**src/rtl/nasti_stream_reader.sv**
```systemverilog
// nasti_stream_reader: streams a contiguous byte range read over NASTI AR/R out as a NASTI-Stream.
// Multiple outstanding bursts, 4KB splitting, credit-based buffering and sticky read-error flag.
`default_nettype none
module nasti_stream_reader #(
  parameter int ADDR_WIDTH       = 64,
  parameter int DATA_WIDTH       = 64,
  parameter int MAX_BURST_LENGTH = 8,
  parameter int MAX_OUTSTANDING  = 2
) (
  input  logic                    aclk,
  input  logic                    aresetn,
  output logic                    o_src_ar_valid,
  input  logic                    i_src_ar_ready,
  output logic                    o_src_ar_id,
  output logic [ADDR_WIDTH-1:0]   o_src_ar_addr,
  output logic [7:0]              o_src_ar_len,
  output logic [2:0]              o_src_ar_size,
  output logic [1:0]              o_src_ar_burst,
  output logic                    o_src_ar_lock,
  output logic [3:0]              o_src_ar_cache,
  output logic [2:0]              o_src_ar_prot,
  output logic [3:0]              o_src_ar_qos,
  output logic [3:0]              o_src_ar_region,
  output logic                    o_src_ar_user,
  input  logic                    i_src_r_valid,
  output logic                    o_src_r_ready,
  input  logic [DATA_WIDTH-1:0]   i_src_r_data,
  input  logic [1:0]              i_src_r_resp,
  input  logic                    i_src_r_last,
  output logic                    o_src_aw_valid,
  output logic                    o_src_w_valid,
  output logic                    o_src_b_ready,
  output logic                    o_dest_t_valid,
  input  logic                    i_dest_t_ready,
  output logic [DATA_WIDTH-1:0]   o_dest_t_data,
  output logic [DATA_WIDTH/8-1:0] o_dest_t_strb,
  output logic [DATA_WIDTH/8-1:0] o_dest_t_keep,
  output logic                    o_dest_t_last,
  output logic                    o_dest_t_id,
  output logic                    o_dest_t_dest,
  output logic                    o_dest_t_user,
  input  logic [ADDR_WIDTH-1:0]   i_r_src,
  input  logic [ADDR_WIDTH-1:0]   i_r_len,
  input  logic                    i_r_valid,
  output logic                    o_r_ready,
  output logic                    o_r_err
);

  localparam int ADDR_SHIFT = $clog2(DATA_WIDTH/8);
  localparam int DEPTH      = MAX_BURST_LENGTH * MAX_OUTSTANDING;
  localparam int PTR_W      = (DEPTH > 1) ? $clog2(DEPTH) : 1;
  localparam int CNT_W      = $clog2(DEPTH + 1);
  localparam int OUT_W      = $clog2(MAX_OUTSTANDING + 1);
  localparam logic [12:0]      MBL     = 13'(MAX_BURST_LENGTH);
  localparam logic [OUT_W-1:0] MAX_OUT = OUT_W'(MAX_OUTSTANDING);

  typedef enum logic [1:0] {S_IDLE = 2'd0, S_ISSUE = 2'd1, S_DRAIN = 2'd2} state_t;

  state_t                r_state, w_state_nxt;
  logic [ADDR_WIDTH-1:0] r_addr, r_issue_left, r_rcv_left;
  logic [OUT_W-1:0]      r_outstanding;
  logic [CNT_W-1:0]      r_credits, r_fcnt;
  logic [PTR_W-1:0]      r_wptr, r_rptr;
  logic                  r_err;
  logic [DATA_WIDTH:0]   r_mem [DEPTH];

  logic                  w_accept, w_ar_valid, w_ar_fire, w_r_fire, w_t_fire;
  logic [ADDR_WIDTH-1:0] w_beats;
  logic [12:0]           w_to4k, w_len_cap, w_len;
  logic                  w_unused_resp0;

  assign w_accept  = (r_state == S_IDLE) && i_r_valid;
  assign w_beats   = i_r_len >> ADDR_SHIFT;
  assign w_to4k    = (13'h1000 - {1'b0, r_addr[11:0]}) >> ADDR_SHIFT;
  assign w_len_cap = (MBL < w_to4k) ? MBL : w_to4k;
  assign w_len     = (r_issue_left < ADDR_WIDTH'(w_len_cap)) ? r_issue_left[12:0] : w_len_cap;

  // Valid depends only on registered state, so once raised it holds with stable fields until ar_ready.
  assign w_ar_valid = (r_state == S_ISSUE) && (r_issue_left != '0) &&
                      (r_outstanding < MAX_OUT) && (32'(r_credits) >= 32'(w_len));
  assign w_ar_fire  = w_ar_valid && i_src_ar_ready;
  assign w_r_fire   = i_src_r_valid;
  assign w_t_fire   = (r_fcnt != '0) && i_dest_t_ready;
  assign w_unused_resp0 = i_src_r_resp[0];

  assign o_src_ar_valid  = w_ar_valid;
  assign o_src_ar_id     = 1'b0;
  assign o_src_ar_addr   = r_addr;
  assign o_src_ar_len    = w_len[7:0] - 8'd1;
  assign o_src_ar_size   = 3'(ADDR_SHIFT);
  assign o_src_ar_burst  = 2'b01;
  assign o_src_ar_lock   = 1'b0;
  assign o_src_ar_cache  = 4'd0;
  assign o_src_ar_prot   = 3'd0;
  assign o_src_ar_qos    = 4'd0;
  assign o_src_ar_region = 4'd0;
  assign o_src_ar_user   = 1'b0;
  assign o_src_r_ready   = 1'b1;
  assign o_src_aw_valid  = 1'b0;
  assign o_src_w_valid   = 1'b0;
  assign o_src_b_ready   = 1'b0;

  assign o_dest_t_valid = (r_fcnt != '0);
  assign o_dest_t_data  = r_mem[r_rptr][DATA_WIDTH-1:0];
  assign o_dest_t_last  = r_mem[r_rptr][DATA_WIDTH];
  assign o_dest_t_strb  = '1;
  assign o_dest_t_keep  = '1;
  assign o_dest_t_id    = 1'b0;
  assign o_dest_t_dest  = 1'b0;
  assign o_dest_t_user  = 1'b0;

  assign o_r_ready = (r_state == S_IDLE);
  assign o_r_err   = r_err;

  always_comb begin
    w_state_nxt = r_state;
    case (r_state)
      S_IDLE:  if (w_accept && (w_beats != '0)) w_state_nxt = S_ISSUE;
      S_ISSUE: if (r_issue_left == '0) w_state_nxt = S_DRAIN;
      S_DRAIN: if ((r_rcv_left == '0) && (r_outstanding == '0)) w_state_nxt = S_IDLE;
      default: w_state_nxt = S_IDLE;
    endcase
  end

  always_ff @(posedge aclk or negedge aresetn) begin
    if (!aresetn) begin
      r_state       <= S_IDLE;
      r_addr        <= '0;
      r_issue_left  <= '0;
      r_rcv_left    <= '0;
      r_outstanding <= '0;
      r_credits     <= CNT_W'(DEPTH);
      r_fcnt        <= '0;
      r_wptr        <= '0;
      r_rptr        <= '0;
      r_err         <= 1'b0;
    end else begin
      r_state <= w_state_nxt;
      if (w_accept) begin
        r_addr       <= (i_r_src >> ADDR_SHIFT) << ADDR_SHIFT;
        r_issue_left <= w_beats;
        r_rcv_left   <= w_beats;
        r_err        <= 1'b0;
      end else begin
        if (w_ar_fire) begin
          r_addr       <= r_addr + (ADDR_WIDTH'(w_len) << ADDR_SHIFT);
          r_issue_left <= r_issue_left - ADDR_WIDTH'(w_len);
        end
        if (w_r_fire && (r_rcv_left != '0)) r_rcv_left <= r_rcv_left - 1'b1;
        if (w_r_fire && i_src_r_resp[1]) r_err <= 1'b1;
      end
      r_outstanding <= r_outstanding + OUT_W'(w_ar_fire) - OUT_W'(w_r_fire && i_src_r_last);
      // Credits reserve buffer space at AR time, so R beats never find the buffer full.
      r_credits <= r_credits - (w_ar_fire ? CNT_W'(w_len) : '0) + CNT_W'(w_t_fire);
      r_fcnt    <= r_fcnt + CNT_W'(w_r_fire) - CNT_W'(w_t_fire);
      if (w_r_fire) r_wptr <= (r_wptr == PTR_W'(DEPTH - 1)) ? '0 : r_wptr + 1'b1;
      if (w_t_fire) r_rptr <= (r_rptr == PTR_W'(DEPTH - 1)) ? '0 : r_rptr + 1'b1;
    end
  end

  always_ff @(posedge aclk) begin
    if (w_r_fire) r_mem[r_wptr] <= {(r_rcv_left == ADDR_WIDTH'(1)), i_src_r_data};
  end

`ifndef SYNTHESIS
  always_ff @(posedge aclk) begin
    if (aresetn && w_r_fire) begin
      assert (r_fcnt != CNT_W'(DEPTH));
      assert (r_outstanding != '0);
      assert (r_rcv_left != '0);
    end
  end
`endif

endmodule
`default_nettype wire

```
**config.mk**
```make
export PLATFORM = asap7
export DESIGN_NAME = nasti_stream_reader
export DESIGN_NICKNAME = d
export VERILOG_FILES = /design/src/rtl/nasti_stream_reader.sv
export SDC_FILE = /design/constraint.sdc
export NUM_CORES = 2
export LEC_CHECK = 0
export BUFFER_PORTS_ARGS = -buffer_cell BUFx2_ASAP7_75t_R
export CORE_MARGIN = 0.75
export CORE_UTILIZATION = 45
export CORNER = TC
export CTS_CLUSTER_DIAMETER = 40
export DETAILED_ROUTE_END_ITERATION = 10
export HOLD_SLACK_MARGIN = 15.0
export PLACE_DENSITY = 0.6
export SLEW_MARGIN = 20
export SYNTH_ARGS = -nofsm -noshare
export SYNTH_HDL_FRONTEND = slang
export SYNTH_SLANG_ARGS = --single-unit
```
**constraint.sdc**
```tcl
# times in ps, capacitances in fF
create_clock -name aclk -period 1940 [get_ports aclk]
set_input_delay 291 -clock aclk [delete_from_list [all_inputs] [get_ports aclk]]
set_output_delay 291 -clock aclk [all_outputs]
set_load 2 [all_outputs]
```
# Word-level counts from Yosys, hierarchy flattened
# Memories as Yosys holds them, arrays and structs flattened.
# Cells that the tools add are included.
# word_totals
register_bits	215
ram_bits	1040
in_bits	201
out_inout_bits	187
elab_cells	78
n_memories	1
# mem_list
name	words	width	read_ports	rd_ports_with_merged_regs	wr	line_no	rtl
r_mem	16	65	1	0	1	65	logic [DATA_WIDTH:0] r_mem [DEPTH];
# classes
addsub	13
order_cmp	4
eq_ne	8
mux	19
reduce_logical	23
# ops
cell	count
$mux W64	6
$reduce_bool A64 Y1	3
$logic_not A64 Y1	2
$add A64 B16 Y64	1
$eq A64 B1 Y1 const B	1
$lt A64 B10 Y1	1
$sub A64 B1 Y64 const B	1
$sub A64 B13 Y64	1
$ge A5 B13 Y1	1
$mux W13	1
$sub A13 B12 Y13 const A	1
$logic_and A1 B1 Y1	11
$add A5 B1 Y5	2
$lt A4 B10 Y1 const A	1
$mux W10	1
$add A4 B1 Y4 const B	2
$eq A4 B4 Y1 const B	2
$mux W4	2
$sub A8 B1 Y8 const B	1
$mux W2	3
$pmux W2 S3	1
$reduce_bool A2 Y1	3
$mux W5	1
$reduce_bool A5 Y1	1
12 further kinds	17

# Logic depth before layout (Yosys ltp)
# logic_depth
ltp_word	11
ltp_mapped	21
mapped_depth_nobuf	16

# Worst setup path before layout
# Ideal clock, no wire load.
# synth_timing
kind	register to output
start	register r_issue_left[6]
end	output port o_src_ar_len[4]
arrival_ps	406.0
required_ps	1649.0
path_slack_ps	1243.0
path_stages_with_launch	13
n_path_buf	3
cell_sequence	DFFASRHQNx1 AND5x1 AND4x1 BUFx3 AND5x1 OA211x2 BUFx6f OR2x2 OAI21x1 INVx4 AND2x2 AND2x2 BUFx2
# synth_between
elab_chain_len	3
# synth_lines
element	line_no	rtl
start: declaration	60	logic [ADDR_WIDTH-1:0] r_addr, r_issue_left, r_rcv_left;
start signal: assignment	141	r_issue_left <= w_beats;
start signal: assignment	147	r_issue_left <= r_issue_left - ADDR_WIDTH'(w_len);
$lt A64 B10 Y1	76	assign w_len = (r_issue_left < ADDR_WIDTH'(w_len_cap)) ? r_issue_left[12:0] : w_len_cap;
$mux W13	76	
$sub A8 B1 Y8	89	assign o_src_ar_len = w_len[7:0] - 8'd1;
end: declaration	16	output logic [7:0] o_src_ar_len,
# No other way between the ends.

# Worst setup path after layout
# layout_timing
start	register r_rptr[0]
end	output port o_dest_t_data[40]
# layout_between
elab_chain_len	1
# layout_lines
element	line_no	rtl
start: declaration	63	logic [PTR_W-1:0] r_wptr, r_rptr;
start signal: assignment	157	if (w_t_fire) r_rptr <= (r_rptr == PTR_W'(DEPTH - 1)) ? '0 : r_rptr + 1'b1;
$mem_v2 Z16 W65	--	
end: declaration	35	output logic [DATA_WIDTH-1:0] o_dest_t_data,
# No other way between the ends.

==> flow_metrics.env <==
export IMPL_crit_buf_inv=4
export IMPL_worstReg2RegEnd="r_credits[4]$_DFF_PN1_"
export IMPL_grt_pass1_wl_um=31000
export IMPL_clk_latency_ps=99
export IMPL_synth_area_sq_um=898
export IMPL_synth_area_per_cell_sq_um=0.125
export IMPL_final_common_cell="AO21x1"
export IMPL_rsz0062_at_grt="false"
export IMPL_fin_total_pwr_w=0.00412
export IMPL_p_leak_nw=781
export IMPL_grt_pass1_vias=55200
export IMPL_synth_cell_types=45
export IMPL_setup_tns_final_ps=0
export IMPL_cts_tree="done"
export IMPL_cp_start_kind="flop"
export IMPL_areaGrowthSynthToFinish_pct=5.96
export IMPL_vdd_drop_max_uv=1550
export IMPL_slowest_stage="BUFx3"
export IMPL_layout_drive_gt1_share=0.217
export IMPL_ctsHtreeMaxLevel=3
export IMPL_ys_seq_area_frac=0.427
export IMPL_root_buffer="BUFx16f"
export IMPL_netlist_top_cells_area="DFFHQNx1 (34%), AO21x1 (14%), DFFASRHQNx1 (9.0%)"
export IMPL_grt_usage=0.115
export IMPL_gp_congestion=0.558
export IMPL_dp_hpwl_um=11600
export IMPL_hp_start="r_mem[15][35]$_DFFE_PP_"
export IMPL_worst_ep_required_time_ps=1649
export IMPL_clk_pin_slew_ps=16
export IMPL_chipWidth_um=46.2
export IMPL_multi_input_area_sq_um=439
export IMPL_async_reset_ff_frac=0.169
export IMPL_drt_pass1_iter_count=5
export IMPL_gr_total_overflow=0
export IMPL_synth_flop_cell="DFFHQNx1"
export IMPL_antenna_cells=0
export IMPL_grt_max_degree=177
export IMPL_cts_buffers=72
export IMPL_whs_endpoint="r_mem[15][35]$_DFFE_PP_"
export IMPL_fin_skew_ps=12.6
export IMPL_timing_final_crit_share=0.506
export IMPL_reg2reg_from="r_issue_left[6]$_DFFE_PN0P_"
export IMPL_path_cells="BUFx3, BUFx3, BUFx3, NAND2x1, OA211x2, OR3x1, AND3x1, AO21x1, BUFx2"
export IMPL_ant_nets=0
export IMPL_r2r_setup_slack_ps=1096
export IMPL_coreArea_sq_mm=0.00199
export IMPL_start_util=0.452
export IMPL_path_class="reg -> out"
export IMPL_pwr_density_cell_mw_per_mm2=4340
export IMPL_final_cell_mix="AO21x1 (1470), DFFHQNx1 (1040), NOR2x1 (896)"
export IMPL_fin_nets=7474
export IMPL_yosysTopAreaCell="DFFHQNx1"
export IMPL_ys_ff_latch=1252
export IMPL_yosysWarnings=1
export IMPL_whs_ps=65.3
export IMPL_cts_resized=0
export IMPL_viasPerCell=8.00
export IMPL_postCtsHoldBufs=0
export IMPL_drv_cap=0
export IMPL_die_h_um=46.2
export IMPL_finalWorstPathRequiredPeriod_ps=981
export IMPL_place_inst=7590
export IMPL_drtIter0Drc=1627
export IMPL_slew_limit_headroom=0.195
export IMPL_slowest_delay_ps=102
export IMPL_critPathMaxFanout=66
export IMPL_dieArea_sq_mm=0.00213
export IMPL_final_hold_viol_count=0
export IMPL_critPathArrivalTime_ps=690
export IMPL_hp_class="reg -> reg"
export IMPL_fin_cells=7734
export IMPL_setup_viol_count_final=0
export IMPL_cts_path_max_buffers=3
export IMPL_row_count=165
export IMPL_maxSlewViolCount=0
export IMPL_portBuffers=331
export IMPL_end_kind="output pin"
export IMPL_status="finished, final reports clean"
export IMPL_clock_sinks=1252
export IMPL_route_detailed_drc=0
export IMPL_netlist_instances=7162
export IMPL_synth_top_area_share=0.338
export IMPL_pin_count=388
export IMPL_cts_setup_buffers=0
export IMPL_fillers=9948
export IMPL_regArea_sq_um=384
export IMPL_fmax_mhz=1020
export IMPL_min_path_cells=2
export IMPL_wl_per_cell_um=2.71
export IMPL_worstMarginPinSlew_ps=257
export IMPL_drt_total_wl_um=21000
export IMPL_vias=61900
export IMPL_reg2regPathDepth=17
export IMPL_crit_family="buffers and inverters"
export IMPL_crit_top_cell="BUFx3"
-- sequential cells by signal, summed over array words and instances, names as in the netlist --
signal,flops
r_fcnt,5
r_issue_left,64
r_state,2
o_r_err,1
r_credits,5
r_outstanding,2
r_wptr,4
o_src_ar_addr,61
r_rptr,4
r_mem,1040
r_rcv_left,64
-- where the power goes --
group | leakage [nW] | switching [W] | internal (W)
Clock | 61.4 | 0.000283 | 0.000427
Sequential | 275 | 0.000233 | 0.00136
Combinational | 445 | 0.000844 | 0.000978
Total | 781 | 0.00136 | 0.00276
-- layout make-up --
type                       instances  share of cell area
multi-input combinational       4631               0.462
inverter                         640              0.0296
clock buffer                     106              0.0386
timing repair buffer             411              0.0396
tap                              413              0.0127
sequential                      1252               0.403
clock inverter                    20             0.00248
tie                              261              0.0120
-- worst reg2reg max path, stage delays in order (launching register included) --
cell and delay (ps):
DFFASRHQNx1 73, AND5x1 55, AND4x1 67, AND5x1 57
OA211x2 43, OR2x2 33, NAND2x1 20, MAJx2 38
AO21x2 81, BUFx3 84, OR3x1 63, AND2x2 29
NOR2x1 17, FAx1 48, MAJx2 46, OA21x2 25
AO31x2 20, XNOR2x2 27
-- cells in the mapped netlist, drive strengths merged, types with 34 or more instances --
cell type and number:
AND2 329, AO21 1471, DFFASRHQN 212, XNOR2 85, AND4 48, BUF 637
NOR2 896, AO32 34, OA211 459, OR3 197, OR4 40, OA21 116
AO221 52, AND3 237, INV 640, NAND2 486, AOI21 40, DFFHQN 1040
-- kinds of logic (layout without fill, tap and decap cells) --
| logic type | after synthesis | after routing | share of synthesized area |
|---|---|---|---|
| buffers and inverters | 1277 | 1177 | 0.0834 |
| DFF | 1252 | 1252 | 0.427 |
| AOI/OAI and AO/OA | 2222 | 2222 | 0.242 |
| and+or+nand+nor | 2309 | 2309 | 0.229 |
| xor gates and xnor gates | 89 | 89 | 0.0159 |
| adders and majority gates | 11 | 11 | 0.00193 |
| other | 2 | 261 | 0.0000975 |
-- stage by stage --
step	util	worst slack, ps	cell area (sq um)
finish	0.479	959	951
floorplan	-	1243	909
CTS	0.475	972	944
global placement	0.456	1083	905
global route	0.479	939	951
detailed placement	0.456	1089	905
-- layer usage --
layer / wire (um) / track usage / vias to the layer above
M5: 474 / 0.0201 / 6
M3: 9870 / 0.230 / 3078
M1: - / - / 23800
M4: 1950 / 0.0268 / 310
M6: 0 / 0 / 0
M7: 0 / 0 / -
M2: 8680 / 0.283 / 34700
-- worst max-delay path by stage --
stage                                     start                end  slack (ps)  cells past startpoint
detailed placement        r_rptr[1]$_DFFE_PN0P_  o_dest_t_data[61]        1089                      8
finish                    r_rptr[0]$_DFFE_PN0P_  o_dest_t_data[40]         959                      9
global route              r_rptr[0]$_DFFE_PN0P_  o_dest_t_data[40]         939                      9
CTS                       r_rptr[1]$_DFFE_PN0P_  o_dest_t_data[61]         972                      8
floorplan           r_issue_left[6]$_DFFE_PN0P_    o_src_ar_len[4]        1243                     12
global placement          r_rptr[1]$_DFFE_PN0P_  o_dest_t_data[63]        1083                      8
(Power assumes the default switching activity.)
